**config.mk**
```make
export PLATFORM = asap7
export DESIGN_NAME = alu
export DESIGN_NICKNAME = d
export VERILOG_FILES = /design/src/rtl/alu.sv
export SDC_FILE = /design/constraint.sdc
export NUM_CORES = 1
export LEC_CHECK = 0
export ABC_CLOCK_PERIOD_IN_PS = 390
export BUFFER_PORTS_ARGS = -buffer_cell BUFx3_ASAP7_75t_R
export CAP_MARGIN = 0
export CORE_MARGIN = 2
export CORE_UTILIZATION = 30
export CORNER = BC
export DETAILED_ROUTE_END_ITERATION = 10
export GPL_TIMING_DRIVEN = 1
export PLACE_DENSITY = 0.61
export SYNTH_ARGS = -nofsm -noshare
export SYNTH_HDL_FRONTEND = slang
export SYNTH_SLANG_ARGS = --single-unit
```
**constraint.sdc**
```tcl
# times in ps, capacitances in fF
create_clock -name clk -period 390 [get_ports clk]
set_input_delay 19.5 -clock clk [delete_from_list [all_inputs] [get_ports clk]]
set_output_delay 19.5 -clock clk [all_outputs]
set_load 2 [all_outputs]
```
**src/rtl/alu.sv**
```systemverilog
// -----------------------------------------------------------------------------
// alu -- 32-bit registered arithmetic/logic unit for the execute stage.
//
// Each cycle with En=1 the unit samples A, B and Op. It registers the result
// and its flags, so they are visible from the following clock edge. It makes
// no stall decisions.
//
// Handshake: En is a one-cycle "accept" strobe with no back-pressure, because
// the unit is always ready. Valid goes high for exactly the cycle after each
// accepted En. With En=0 the result and flags hold, and Valid drops.
//
// Ports:
//   clk    rising-edge clock
//   rst    synchronous, active-high reset (wins over En)
//   En     sample A/B/Op this cycle
//   A      operand A; also the sole operand for NOT, shifts and rotates
//   B      operand B (ignored for NOT, shifts and rotates)
//   Op     4-bit opcode
//   Out    registered result
//   Zero   registered, 1 when Out == 0
//   Carry  registered unsigned carry (ADD) or no-borrow (SUB), else 0
//   Ovf    registered two's-complement overflow (ADD/SUB), else 0
//   Valid  registered, 1 the cycle after an accepted En
// -----------------------------------------------------------------------------
module alu (
  input  logic        clk,
  input  logic        rst,
  input  logic        En,
  input  logic [31:0] A,
  input  logic [31:0] B,
  input  logic [3:0]  Op,
  output logic [31:0] Out,
  output logic        Zero,
  output logic        Carry,
  output logic        Ovf,
  output logic        Valid
);

  localparam logic [3:0] OP_ADD = 4'b0000;
  localparam logic [3:0] OP_SUB = 4'b0001;
  localparam logic [3:0] OP_AND = 4'b0010;
  localparam logic [3:0] OP_OR  = 4'b0011;
  localparam logic [3:0] OP_NOT = 4'b0100;
  localparam logic [3:0] OP_SRA = 4'b1000;
  localparam logic [3:0] OP_SLL = 4'b1001;
  localparam logic [3:0] OP_SRL = 4'b1010;
  localparam logic [3:0] OP_ROL = 4'b1100;
  localparam logic [3:0] OP_ROR = 4'b1101;

  // ADD and SUB share one 33-bit adder.
  // For SUB the adder computes A + ~B + 1, so bit 32 is the no-borrow flag.
  logic        is_sub;
  logic [31:0] add_b;
  logic [32:0] sum;

  assign is_sub = (Op == OP_SUB);
  assign add_b  = is_sub ? ~B : B;
  assign sum    = {1'b0, A} + {1'b0, add_b} + {32'd0, is_sub};

  logic [31:0] res;
  logic        res_c;
  logic        res_v;

  always_comb begin
    res   = 32'd0;
    res_c = 1'b0;
    res_v = 1'b0;
    case (Op)
      OP_ADD: begin
        res   = sum[31:0];
        res_c = sum[32];
        // Operands agree in sign, but the result does not.
        res_v = (A[31] == B[31]) && (sum[31] != A[31]);
      end
      OP_SUB: begin
        res   = sum[31:0];
        res_c = sum[32];
        // Operands differ in sign, and the result left A's sign.
        res_v = (A[31] != B[31]) && (sum[31] != A[31]);
      end
      OP_AND:  res = A & B;
      OP_OR:   res = A | B;
      OP_NOT:  res = ~A;
      OP_SRA:  res = {A[31], A[31:1]};
      OP_SLL:  res = {A[30:0], 1'b0};
      OP_SRL:  res = {1'b0, A[31:1]};
      OP_ROL:  res = {A[30:0], A[31]};
      OP_ROR:  res = {A[0], A[31:1]};
      default: res = 32'd0;
    endcase
  end

  always_ff @(posedge clk) begin
    if (rst) begin
      Out   <= 32'd0;
      Zero  <= 1'b1;
      Carry <= 1'b0;
      Ovf   <= 1'b0;
      Valid <= 1'b0;
    end else begin
      Valid <= En;
      if (En) begin
        Out   <= res;
        Zero  <= (res == 32'd0);
        Carry <= res_c;
        Ovf   <= res_v;
      end
    end
  end

endmodule

```
**asap7_excerpts/config.mk**
```make
# Excerpt of asap7/config.mk
# The design's config.mk overrides what is set with ?=.
export DONT_USE_CELLS          = *x1p*_ASAP7* *xp*_ASAP7*
export DONT_USE_CELLS          += SDF* ICG*
export IO_PLACER_H             ?= M4
export IO_PLACER_V             ?= M5
export MIN_ROUTING_LAYER       ?= M2
export MIN_CLK_ROUTING_LAYER   ?= M4
export MAX_ROUTING_LAYER       ?= M7
```
**asap7_excerpts/tech.lef**
```lef
# Excerpt of asap7/lef/asap7_tech_1x_201209.lef
LAYER M2
  TYPE ROUTING ;
  DIRECTION HORIZONTAL ;
  WIDTH 0.018 ;
  PITCH 0.045 0.036 ;
END M2
LAYER M3
  TYPE ROUTING ;
  DIRECTION VERTICAL ;
  PITCH 0.036 ;
  WIDTH 0.018 ;
END M3
LAYER M4
  TYPE ROUTING ;
  DIRECTION HORIZONTAL ;
  PITCH 0.048 ;
  WIDTH 0.024 ;
END M4
LAYER M5
  TYPE ROUTING ;
  DIRECTION VERTICAL ;
  PITCH 0.048 ;
  WIDTH 0.024 ;
END M5
LAYER M6
  TYPE ROUTING ;
  DIRECTION HORIZONTAL ;
  PITCH 0.064 ;
  WIDTH 0.032 ;
END M6
LAYER M7
  TYPE ROUTING ;
  DIRECTION VERTICAL ;
  PITCH 0.064 ;
  WIDTH 0.032 ;
  TYPE ROUTING ;
  DIRECTION VERTICAL ;
END M7
# Excerpt of asap7/lef/asap7sc7p5t_28_R_1x_220121a.lef
SITE asap7sc7p5t
  CLASS CORE ;
  SIZE 0.054 BY 0.270 ;
END asap7sc7p5t
```
**asap7_excerpts/setRC.tcl**
```tcl
# Excerpt of asap7/setRC.tcl
# Resistance in kohm and capacitance in fF, per um of wire. Final timing uses extracted values instead.
set_layer_rc -layer M2 -resistance 4.62311E-02 -capacitance 1.84542E-01
set_layer_rc -layer M3 -resistance 3.63251E-02 -capacitance 1.53955E-01
set_layer_rc -layer M4 -resistance 2.03083E-02 -capacitance 1.89434E-01
set_layer_rc -layer M5 -resistance 1.93005E-02 -capacitance 1.71593E-01
set_layer_rc -layer M6 -resistance 1.18619E-02 -capacitance 1.76146E-01
set_layer_rc -layer M7 -resistance 1.25311E-02 -capacitance 1.47030E-01
set_wire_rc -signal -resistance 3.23151E-02 -capacitance 1.73323E-01
set_wire_rc -clock -resistance 5.13971E-02 -capacitance 1.44549E-01
```
**asap7_excerpts/cells.lib**
```liberty
/* An excerpt, not the whole library; the values are those that the flow read. Cells: for some kinds
   of gate, the type with the most total area after synthesis. It also covers part of the worst
   setup path after synthesis. Delay tables are given for some arcs of that path, cut to the rows
   and columns near its slews and loads. Of an arc's conditions, only those that set its delay on
   the path are kept. The other tables are samples, cut to their first index points. All files have
   the units and conditions of the first. Other cells, attributes and tables are omitted. */
/* asap7/lib/NLDM/asap7sc7p5t_AO_RVT_FF_nldm_211120.lib.gz */
library (asap7sc7p5t_AO_RVT_FF_nldm_211120) {
  delay_model : table_lookup;
  capacitive_load_unit (1,ff);
  leakage_power_unit : "1pW";
  time_unit : "1ps";
  voltage_unit : "1V";
  nom_temperature : 0;
  nom_voltage : 0.77;
  operating_conditions (PVT_0P77V_0C) {
    process : 1;
    temperature : 0;
    voltage : 0.77;
  }
  lu_table_template (delay_template_7x7_x1) {
    variable_1 : input_net_transition;
    variable_2 : total_output_net_capacitance;
  }
  cell (AO21x1_ASAP7_75t_R) {
    area : 0.08748;
    leakage_power () {
      value : 82.0151;
    }
    pin (Y) {
      direction : output;
      function : "(A1 * A2) + (B)";
    }
    pin (A1) {
      direction : input;
      capacitance : 0.620008;
    }
    pin (A2) {
      direction : input;
      capacitance : 0.634173;
    }
    pin (B) {
      direction : input;
      capacitance : 0.634463;
    }
  }
  cell (AO221x2_ASAP7_75t_R) {
    area : 0.16038;
    pin (Y) {
      direction : output;
      function : "(A1 * A2) + (B1 * B2) + (C)";
      timing () {
        related_pin : "B1";
        timing_sense : positive_unate;
        timing_type : combinational;
        when : "(A1 * !A2 * B2 * !C)";
        cell_rise (delay_template_7x7_x1) {
          index_1 ("10, 20, 40");
          index_2 ("1.44, 2.88, 5.76");
          values ( \
            "22.2951, 25.3573, 30.0155", \
            "25.2001, 28.1373, 32.981", \
            "30.2752, 33.2669, 38.1719" \
          );
        }
      }
    }
    pin (A1) {
      direction : input;
      capacitance : 0.523944;
    }
    pin (A2) {
      direction : input;
      capacitance : 0.489429;
    }
    pin (B1) {
      direction : input;
      capacitance : 0.570629;
    }
    pin (B2) {
      direction : input;
      capacitance : 0.537131;
    }
    pin (C) {
      direction : input;
      capacitance : 0.533998;
    }
  }
}
/* asap7/lib/NLDM/asap7sc7p5t_INVBUF_RVT_FF_nldm_220122.lib.gz */
library (asap7sc7p5t_INVBUF_RVT_FF_nldm_211120) {
  lu_table_template (delay_template_7x7_x1) {
    variable_1 : input_net_transition;
    variable_2 : total_output_net_capacitance;
  }
  cell (BUFx2_ASAP7_75t_R) {
    area : 0.0729;
    pin (Y) {
      direction : output;
      function : "A";
      timing () {
        related_pin : "A";
        timing_sense : positive_unate;
        timing_type : combinational;
        cell_rise (delay_template_7x7_x1) {
          index_1 ("20, 40");
          index_2 ("5.76, 11.52, 23.04");
          values ( \
            "23.4934, 31.2509, 46.5124", \
            "27.2907, 35.1222, 50.3904" \
          );
        }
      }
    }
    pin (A) {
      direction : input;
      capacitance : 0.577042;
    }
  }
}
/* asap7/lib/NLDM/asap7sc7p5t_OA_RVT_FF_nldm_211120.lib.gz */
library (asap7sc7p5t_OA_RVT_FF_nldm_211120) {
  lu_table_template (delay_template_7x7_x1) {
    variable_1 : input_net_transition;
    variable_2 : total_output_net_capacitance;
  }
  cell (OA21x2_ASAP7_75t_R) {
    area : 0.10206;
    pin (Y) {
      direction : output;
      function : "(A1 * B) + (A2 * B)";
      timing () {
        related_pin : "A1";
        timing_sense : positive_unate;
        timing_type : combinational;
        cell_rise (delay_template_7x7_x1) {
          index_1 ("10, 20, 40");
          index_2 ("1.44, 2.88");
          values ( \
            "17.2546, 19.8084", \
            "20.0816, 22.6091", \
            "24.225, 26.8158" \
          );
        }
      }
    }
    pin (A1) {
      direction : input;
      capacitance : 0.618357;
    }
    pin (A2) {
      direction : input;
      capacitance : 0.64849;
    }
    pin (B) {
      direction : input;
      capacitance : 0.636321;
    }
  }
}
/* asap7/lib/NLDM/asap7sc7p5t_SIMPLE_RVT_FF_nldm_211120.lib.gz */
library (asap7sc7p5t_SIMPLE_RVT_FF_nldm_250407) {
  lu_table_template (delay_template_7x7) {
    variable_1 : input_net_transition;
    variable_2 : total_output_net_capacitance;
  }
  cell (AND2x4_ASAP7_75t_R) {
    area : 0.1458;
    pin (Y) {
      direction : output;
      function : "(A * B)";
      timing () {
        related_pin : "B";
        timing_sense : positive_unate;
        timing_type : combinational;
        cell_rise (delay_template_7x7) {
          index_1 ("10, 20");
          index_2 ("2.88, 5.76, 11.52");
          values ( \
            "15.5063, 17.9984, 22.314", \
            "18.0845, 20.5913, 24.9055" \
          );
        }
      }
    }
    pin (A) {
      direction : input;
      capacitance : 1.12829;
    }
    pin (B) {
      direction : input;
      capacitance : 1.0873;
    }
  }
  cell (FAx1_ASAP7_75t_R) {
    area : 0.20412;
    pin (CON) {
      direction : output;
      function : "(!A * !B) + (!A * !CI) + (!B * !CI)";
      timing () {
        related_pin : "CI";
        timing_sense : negative_unate;
        timing_type : combinational;
        when : "(!A * B)";
        cell_rise (delay_template_7x7) {
          index_1 ("5, 10");
          index_2 ("1.44, 2.88");
          values ( \
            "17.357, 24.9282", \
            "18.8075, 26.4331" \
          );
        }
      }
    }
    pin (SN) {
      direction : output;
      function : "(A * B * !CI) + (A * !B * CI) + (!A * B * CI) + (!A * !B * !CI)";
    }
    pin (A) {
      direction : input;
      capacitance : 2.04328;
    }
    pin (B) {
      direction : input;
      capacitance : 2.24198;
    }
    pin (CI) {
      direction : input;
      capacitance : 1.65129;
    }
  }
  cell (OR3x1_ASAP7_75t_R) {
    area : 0.08748;
    pin (Y) {
      direction : output;
      function : "(A) + (B) + (C)";
      timing () {
        related_pin : "C";
        timing_sense : positive_unate;
        timing_type : combinational;
        cell_rise (delay_template_7x7) {
          index_1 ("5, 10, 20, 40");
          index_2 ("1.44, 2.88");
          values ( \
            "13.0172, 16.9539", \
            "14.5187, 18.4588", \
            "16.8763, 20.8382", \
            "19.9272, 23.8788" \
          );
        }
      }
    }
    pin (A) {
      direction : input;
      capacitance : 0.653695;
    }
    pin (B) {
      direction : input;
      capacitance : 0.613187;
    }
    pin (C) {
      direction : input;
      capacitance : 0.646268;
    }
  }
  cell (XNOR2x2_ASAP7_75t_R) {
    area : 0.16038;
    cell_leakage_power : 154.365;
    leakage_power () {
      value : 154.365;
    }
    pin (Y) {
      direction : output;
      function : "(A * B) + (!A * !B)";
      timing () {
        related_pin : "B";
        timing_sense : negative_unate;
        timing_type : combinational;
        when : "!A";
        cell_fall (delay_template_7x7) {
          index_1 ("20, 40");
          index_2 ("1.44, 2.88");
          values ( \
            "27.6704, 30.2613", \
            "30.3133, 32.8804" \
          );
        }
      }
    }
    pin (A) {
      direction : input;
      capacitance : 1.08224;
    }
    pin (B) {
      direction : input;
      capacitance : 1.01434;
    }
  }
}
/* asap7/lib/NLDM/asap7sc7p5t_SEQ_RVT_FF_nldm_220123.lib */
library (asap7sc7p5t_SEQ_RVT_FF_nldm_220123) {
  power_lut_template (passive_power_template_7x1) {
    variable_1 : input_transition_time;
  }
  cell (DFFHQNx1_ASAP7_75t_R) {
    area : 0.2916;
    leakage_power () {
      value : 150.698;
    }
    pin (QN) {
      direction : output;
      function : "IQN";
    }
    pin (CLK) {
      direction : input;
      capacitance : 0.52201;
      internal_power () {
        when : "(!D * !QN)";
        fall_power (passive_power_template_7x1) {
          index_1 ("5, 10");
          values ( \
            "0.729938, 0.724046" \
          );
        }
      }
    }
    pin (D) {
      direction : input;
      capacitance : 0.62135;
    }
    ff (IQN,IQNN) {
      clocked_on : "CLK";
      next_state : "!D";
    }
  }
}
```
# Yosys cells after proc, flatten, opt, wreduce, memory -nomap -nowiden
# Cells that the tools add are included.
totals:
  output_inout_bits: 36
  n_memories: 0
  elab_cells: 32
  latch_bits: 0
  in_bits: 71
  mem_bits_rw: 0
  reg_bits: 36
  rom_bits: 0
classes:
  n_shift: 0
  magnitude_cmp: 0
  n_reduce_logical: 5
  eq_ne: 12
  n_addsub: 2
  n_bitwise: 4
  mux: 4
  multipliers: 0
  div: 0
ops:
  columns: ["cell", "n"]
  rows:
  - ["32-bit one-hot mux with 9 select lines", 1]
  - ["32-bit inverter", 2]
  - ["32-bit by 32-bit adder with 33-bit output", 1]
  - ["33-bit by 1-bit adder with 33-bit output", 1]
  - ["32-bit bitwise AND", 1]
  - ["32-bit zero test", 1]
  - ["32-bit two-way mux", 1]
  - ["32-bit OR", 1]
  - ["4-bit == test (second input constant)", 5]
  - ["4-bit by 2-bit == test with 1-bit output (second input constant)", 2]
  - ["4-bit by 1-bit == test with 1-bit output (second input constant)", 1]
  - ["4-bit by 3-bit == test with 1-bit output (second input constant)", 1]
  - ["4-bit zero test", 1]
  - ["1-bit logical AND", 2]
  - ["1-bit != test", 2]
  - ["1-bit one-hot mux with 2 select lines", 1]
  - ["2-bit OR reduction", 1]
  - ["1-bit == test", 1]
  - ["1-bit two-way mux", 1]

# Longest topological paths before layout
logic_depth:
  word_depth: 7
  ltp_mapped: 18
  depth_no_buf: 14

# Worst setup path after synthesis
# OpenSTA, ideal clock, no wires.
synth_path:
  path_type: "input port to flip-flop"
  startpoint: "in Op[3]"
  endpoint: "reg Zero"
  arrival_ps: 421.5
  setup_ps: 15.3
  required_time_ps: 374.7
  stages: 18
  path_slack_ps: -46.7
  path_buffers: 4
  cell_sequence: "BUFx6f -> NOR3x2 -> BUFx4f -> AND2x4 -> BUFx3 -> BUFx2 -> XNOR2x2 -> FAx1 -> AND3x1 -> OR3x1 -> AND4x1 -> OA21x2 -> OA21x2 -> OA31x2 -> AND5x1 -> AND5x1 -> AND5x1 -> AO221x2"
synth_between:
  elab_chain_len: 6
  word_cells_on_any_way: 16
  cone_classes: "add/sub (2); eq/ne (9); mux (2); reduce/logical (3)"
synth_rtl:
  columns: ["item", "line_no", "text"]
  rows:
  - ["from (decl)", "31", "input logic [3:0] Op,"]
  - ["4-bit by 1-bit == test with 1-bit output", "56, 68", null]
  - ["32-bit two-way mux", "57", "assign add_b = is_sub ? ~B : B;"]
  - ["32-bit by 32-bit adder with 33-bit output", "58", "assign sum = {1'b0, A} + {1'b0, add_b} + {32'd0, is_sub};"]
  - ["33-bit by 1-bit adder with 33-bit output", "58", null]
  - ["32-bit one-hot mux with 9 select lines *", "68", "case (Op)"]
  - ["32-bit zero test *", "104", "Zero <= (res == 32'd0);"]
  - ["to (signal assigned)", "104", null]
  - ["to (decl)", "33", "output logic Zero,"]
# Mark *: on every way between the ends. The rest lies on a longest branch, timed or not.
# A chain may end at the register's enable or synchronous reset.

# Final worst setup path
layout_path:
  startpoint: "in Op[1]"
  endpoint: "reg Zero"
# Same word-level chain as after synthesis.

# Use of the excerpt's cells after synthesis
synth_cells_by_type:
  columns: ["lib_cell", "n", "total_area_um2"]
  rows:
  - ["DFFHQNx1", 36, 10.498]
  - ["AO21x1", 95, 8.311]
  - ["XNOR2x2", 44, 7.057]
  - ["BUFx2", 83, 6.051]
  - ["OA21x2", 30, 3.062]
  - ["OR3x1", 27, 2.362]
  - ["AO221x2", 2, 0.321]
  - ["FAx1", 1, 0.204]
  - ["AND2x4", 1, 0.146]
  - ["other types (36)", 648, 67.345]
  - ["total", 967, 105.355]

# Worst setup path after synthesis, arc by arc
# OpenSTA, ideal clock, no wires.
synth_launch:
  path_type: "input port to flip-flop"
  port_arrival_ps: 19.5
synth_path_arcs:
  columns: ["lib_cell", "arc", "edges", "input_transition_ps", "fanout", "output_load_fF", "arc_delay_ps", "out_arrival_ps"]
  rows:
  - ["BUFx6f", "A -> Y", "fall -> fall", 0.0, 10, 9.78, 13.5, 33.0]
  - ["NOR3x2", "B -> Y", "fall -> rise", 11.7, 4, 2.94, 12.1, 45.1]
  - ["BUFx4f", "A -> Y", "rise -> rise", 15.5, 10, 7.26, 18.7, 63.8]
  - ["AND2x4", "B -> Y", "rise -> rise", 14.1, 5, 4.31, 17.8, 81.6]
  - ["BUFx3", "A -> Y", "rise -> rise", 10.6, 10, 10.44, 22.1, 103.7]
  - ["BUFx2", "A -> Y", "rise -> rise", 23.8, 10, 8.89, 28.4, 132.2]
  - ["XNOR2x2", "B -> Y", "rise -> fall", 29.4, 1, 1.65, 29.3, 161.5]
  - ["FAx1", "CI -> CON", "fall -> rise", 9.3, 2, 1.73, 20.1, 181.6]
  - ["AND3x1", "A -> Y", "rise -> rise", 35.5, 2, 1.22, 24.3, 205.9]
  - ["OR3x1", "C -> Y", "rise -> rise", 12.6, 3, 2.39, 17.7, 223.6]
  - ["AND4x1", "C -> Y", "rise -> rise", 16.5, 4, 3.18, 31.5, 255.1]
  - ["OA21x2", "A1 -> Y", "rise -> rise", 24.8, 3, 2.59, 23.1, 278.2]
  - ["OA21x2", "A2 -> Y", "rise -> rise", 12.3, 1, 1.16, 16.7, 294.9]
  - ["OA31x2", "A3 -> Y", "rise -> rise", 8.1, 2, 1.50, 19.3, 314.2]
  - ["AND5x1", "B -> Y", "rise -> rise", 10.1, 1, 0.56, 27.1, 341.4]
  - ["AND5x1", "E -> Y", "rise -> rise", 11.5, 1, 0.52, 29.6, 370.9]
  - ["AND5x1", "D -> Y", "rise -> rise", 11.3, 1, 0.57, 29.5, 400.4]
  - ["AO221x2", "B1 -> Y", "rise -> rise", 11.6, 1, 0.62, 21.0, 421.5]
synth_capture:
  arrival_ps: 421.5
  required_time_ps: 374.7
  path_slack_ps: -46.7

==> flow_metrics.tcl <==
set metrics [dict create \
    route.m3.wl_um 1358 \
    synth.most_common_cell "INVx1" \
    synth_top_flop_cell "DFFHQNx1" \
    h-tree-depth 2 \
    finalSetupTns_ps 0 \
    yosysTopAreaCell "DFFHQNx1" \
    crit_path_end_kind "flop" \
    die_height_um 22.74 \
    worst_ep_required_time_ps 424 \
    clk_latency_ps 42 \
    clock_sinks 36 \
    synth_comb_area_leader "compound AO/OA/AOI/OAI gates" \
    io_pins 107 \
    cp_top_family "simple AND/OR/NAND/NOR gates" \
    yosys.area_share.simple_pct 30.09 \
    antenna_cells 0 \
    grtUsageTotal_pct 6.754 \
    drv_cap 0 \
    io_buffers 106 \
    status "finished clean" \
    grt_pass1_vias 8319 \
    synth_warnings 1 \
    synth_top_area_share_pct 9.964 \
    overflow 0 \
    rows 68 \
    synth-seq-cells 36 \
    fin_crit_sh_pct 89.61 \
    cp_common_cell "AND5x1" \
    grt_first_pass_wirelength_um 4559 \
    wl_m4_um 356 \
    start_kind "primary input" \
    vias_per_cell 8.360 \
    synth-compound-area-share_pct 34.57 \
    cp_max_fo 40 \
    post-route-min-period_ps 349.5 \
    peakVddDrop_v 0.002859 \
    wl_m2_um 1224 \
    powerDensity_nw_per_um2 6416 \
    clockBufferDepth 2 \
    tightest_slew_ps 127.0 \
    area_growth_pct 11.11 \
    dp_hpwl_um 2470 \
    worstSetupPathType "primary input to flop" \
    max_freq_mhz 2861 \
    gp_congestion 0.5859 \
    cp_num_buf_inv 2 \
    core_area_um2 343.0 \
    cts_tree "built" \
    synth_area_per_cell_um2 0.1090 \
    slowest_stage "OA211x2" \
    dieArea_um2 517.1 \
    drc 0 \
    final_max_slew_viol_count 0 \
    seq_area_frac_synth_pct 9.964 \
    num_vias 9773 \
    path_cells "BUFx3 > NOR3x2 > BUFx6f > OA211x2 > OR3x2 > AND2x2 > AO221x1 > OA21x2 > NOR3x1 > OA31x2 > AND5x1 > AND5x1 > AND5x1 > AO221x2" \
    nets 1104 \
    p_leak_nw 79.86 \
    synthXorXnorAreaFrac_pct 9.452 \
    cts_buffers 5 \
    synth_nets 1039 \
    drt_iter0_markers 255 \
    relSlewSlack_pct 60.32 \
    synthArstFlopShare_pct 0 \
    setup_viol 0 \
    drive_gt1_share_pct 43.47 \
    max_stage_delay_ps 46 \
    ys_top_cells_by_count "INVx1 (106), AO21x1 (95), BUFx2 (83)" \
    hold_ws_ps 7.979 \
    grt_max_degree 55 \
    final_antenna_net_count 0 \
    hold_viol_final 0 \
    root_buffer "BUFx4" \
    die_w_um 22.74 \
    wl_per_cell_um 2.603 \
    synth.area.top_cells "DFFHQNx1 (10%), AO21x1 (7.9%), XNOR2x2 (6.7%)" \
    hp-class "primary input to flop" \
    synth_cell_types 45 \
    rsz0062_at_grt "no" \
    r2r_slack_ps 309 \
    initial_core_util_pct 30.71 \
    netlist_area_um2 105.4 \
    synth_fa_ha_area_share_pct 4.678 \
    cts.clk_slew.worst_paths_ps 18 \
    final.setup_skew_ps 0 \
    syn_inst 967 \
    firstDrtPassIters 6 \
    wl_um 3043 \
    cts_resized 0 \
    arrival_ps 383 \
]
-- sequential cells by signal, indices dropped and copies added (netlist names) --
name	count
Carry	1
Ovf	1
Zero	1
Out	32
Valid	1
-- worst paths after layout --
path                            startpoint       to  cells after the start
worst max register to register     Out[10]  Out[10]                      2
worst min-delay path                   rst  Out[14]                      3
worst max-delay path                 Op[1]     Zero                     14
worst min register to register     Out[22]  Out[22]                      1
-- timing repair --
item | in CTS | in global routing
setup buffers | 0 | 0
endpoints found under the hold margin | 12 | 0
hold buffers | 1 | 0
setup endpoints to repair | 0 | 0
-- metrics by stage --
| step | power, mW | cell area, µm² | setup WS [ps] | util (%) | std cells |
|---|---|---|---|---|---|
| 3_3_place_gp | 0.6181 | 115.7 | 10.67 | 33.74 | 1160 |
| 3_5_place_dp | 0.6198 | 115.7 | 9.604 | 33.74 | 1160 |
| 2_1_floorplan | 0.5318 | 105.9 | -6.499 | - | 967 |
| 4_1_cts | 0.7511 | 117.1 | 57.88 | 34.13 | 1169 |
| 6_report | 0.7511 | 117.1 | 40.52 | 34.13 | 1169 |
| 5_1_grt | 0.7745 | 117.1 | 40.74 | 34.13 | 1169 |
-- where the power goes --
| part | switching (mW) | leakage [nW] | internal [mW] |
|---|---|---|---|
| clock network | 0.0504 | 1.11 | 0.0832 |
| registers | 0.00460 | 5.79 | 0.151 |
| logic | 0.228 | 73.0 | 0.234 |
-- per-layer routing --
| metal | GRT usage [%] | part of all wire, % | vias to the layer above |
|---|---|---|---|
| M1 | - | - | 3695 |
| M2 | 16.95 | 40 | 5363 |
| M3 | 12.50 | 45 | 649 |
| M4 | 1.877 | 12 | 66 |
| M5 | 1.493 | 3.4 | 0 |
| M6 | 0 | 0 | 0 |
| M7 | 0 | 0 | - |
-- worst reg2reg max path: cells and delay by family (launching register included) --
kind             cells  stage delay (ps)
AO/OA/AOI/OAI        1               22
flip-flops           1               43
AND/OR/NAND/NOR      1               10
-- area by class of cell --
| class | instances | area (µm²) |
|---|---|---|
| Clock buffer | 7 | 1.181 |
| Sequential cell | 36 | 10.50 |
| Fill cell | 1684 | 226.0 |
| Multi-Input combinational cell | 733 | 83.02 |
| Clock inverter | 1 | 0.07290 |
| Inverter | 106 | 4.636 |
| Tap cell | 136 | 3.966 |
| Timing Repair Buffer | 150 | 13.69 |
-- cells in the final DEF, fill, tap and decap left out, drive strengths merged, types with 43 or more instances in the layout --
cell type,Yosys,routed
AND3,50,50
AND4,43,43
AND2,51,51
AO21,95,95
XNOR2,45,45
INV,106,107
BUF,92,157
OA211,44,44
NAND2,63,63
-- cells by family after synthesis --
family	count (synthesis)
AO/OA/AOI/OAI	297
XOR/XNOR	62
adder cells (fa/ha/maj)	37
buffers and inverters	198
flip-flops	36
AND/OR/NAND/NOR	337
No activity file was read; power rests on OpenSTA's default activity.
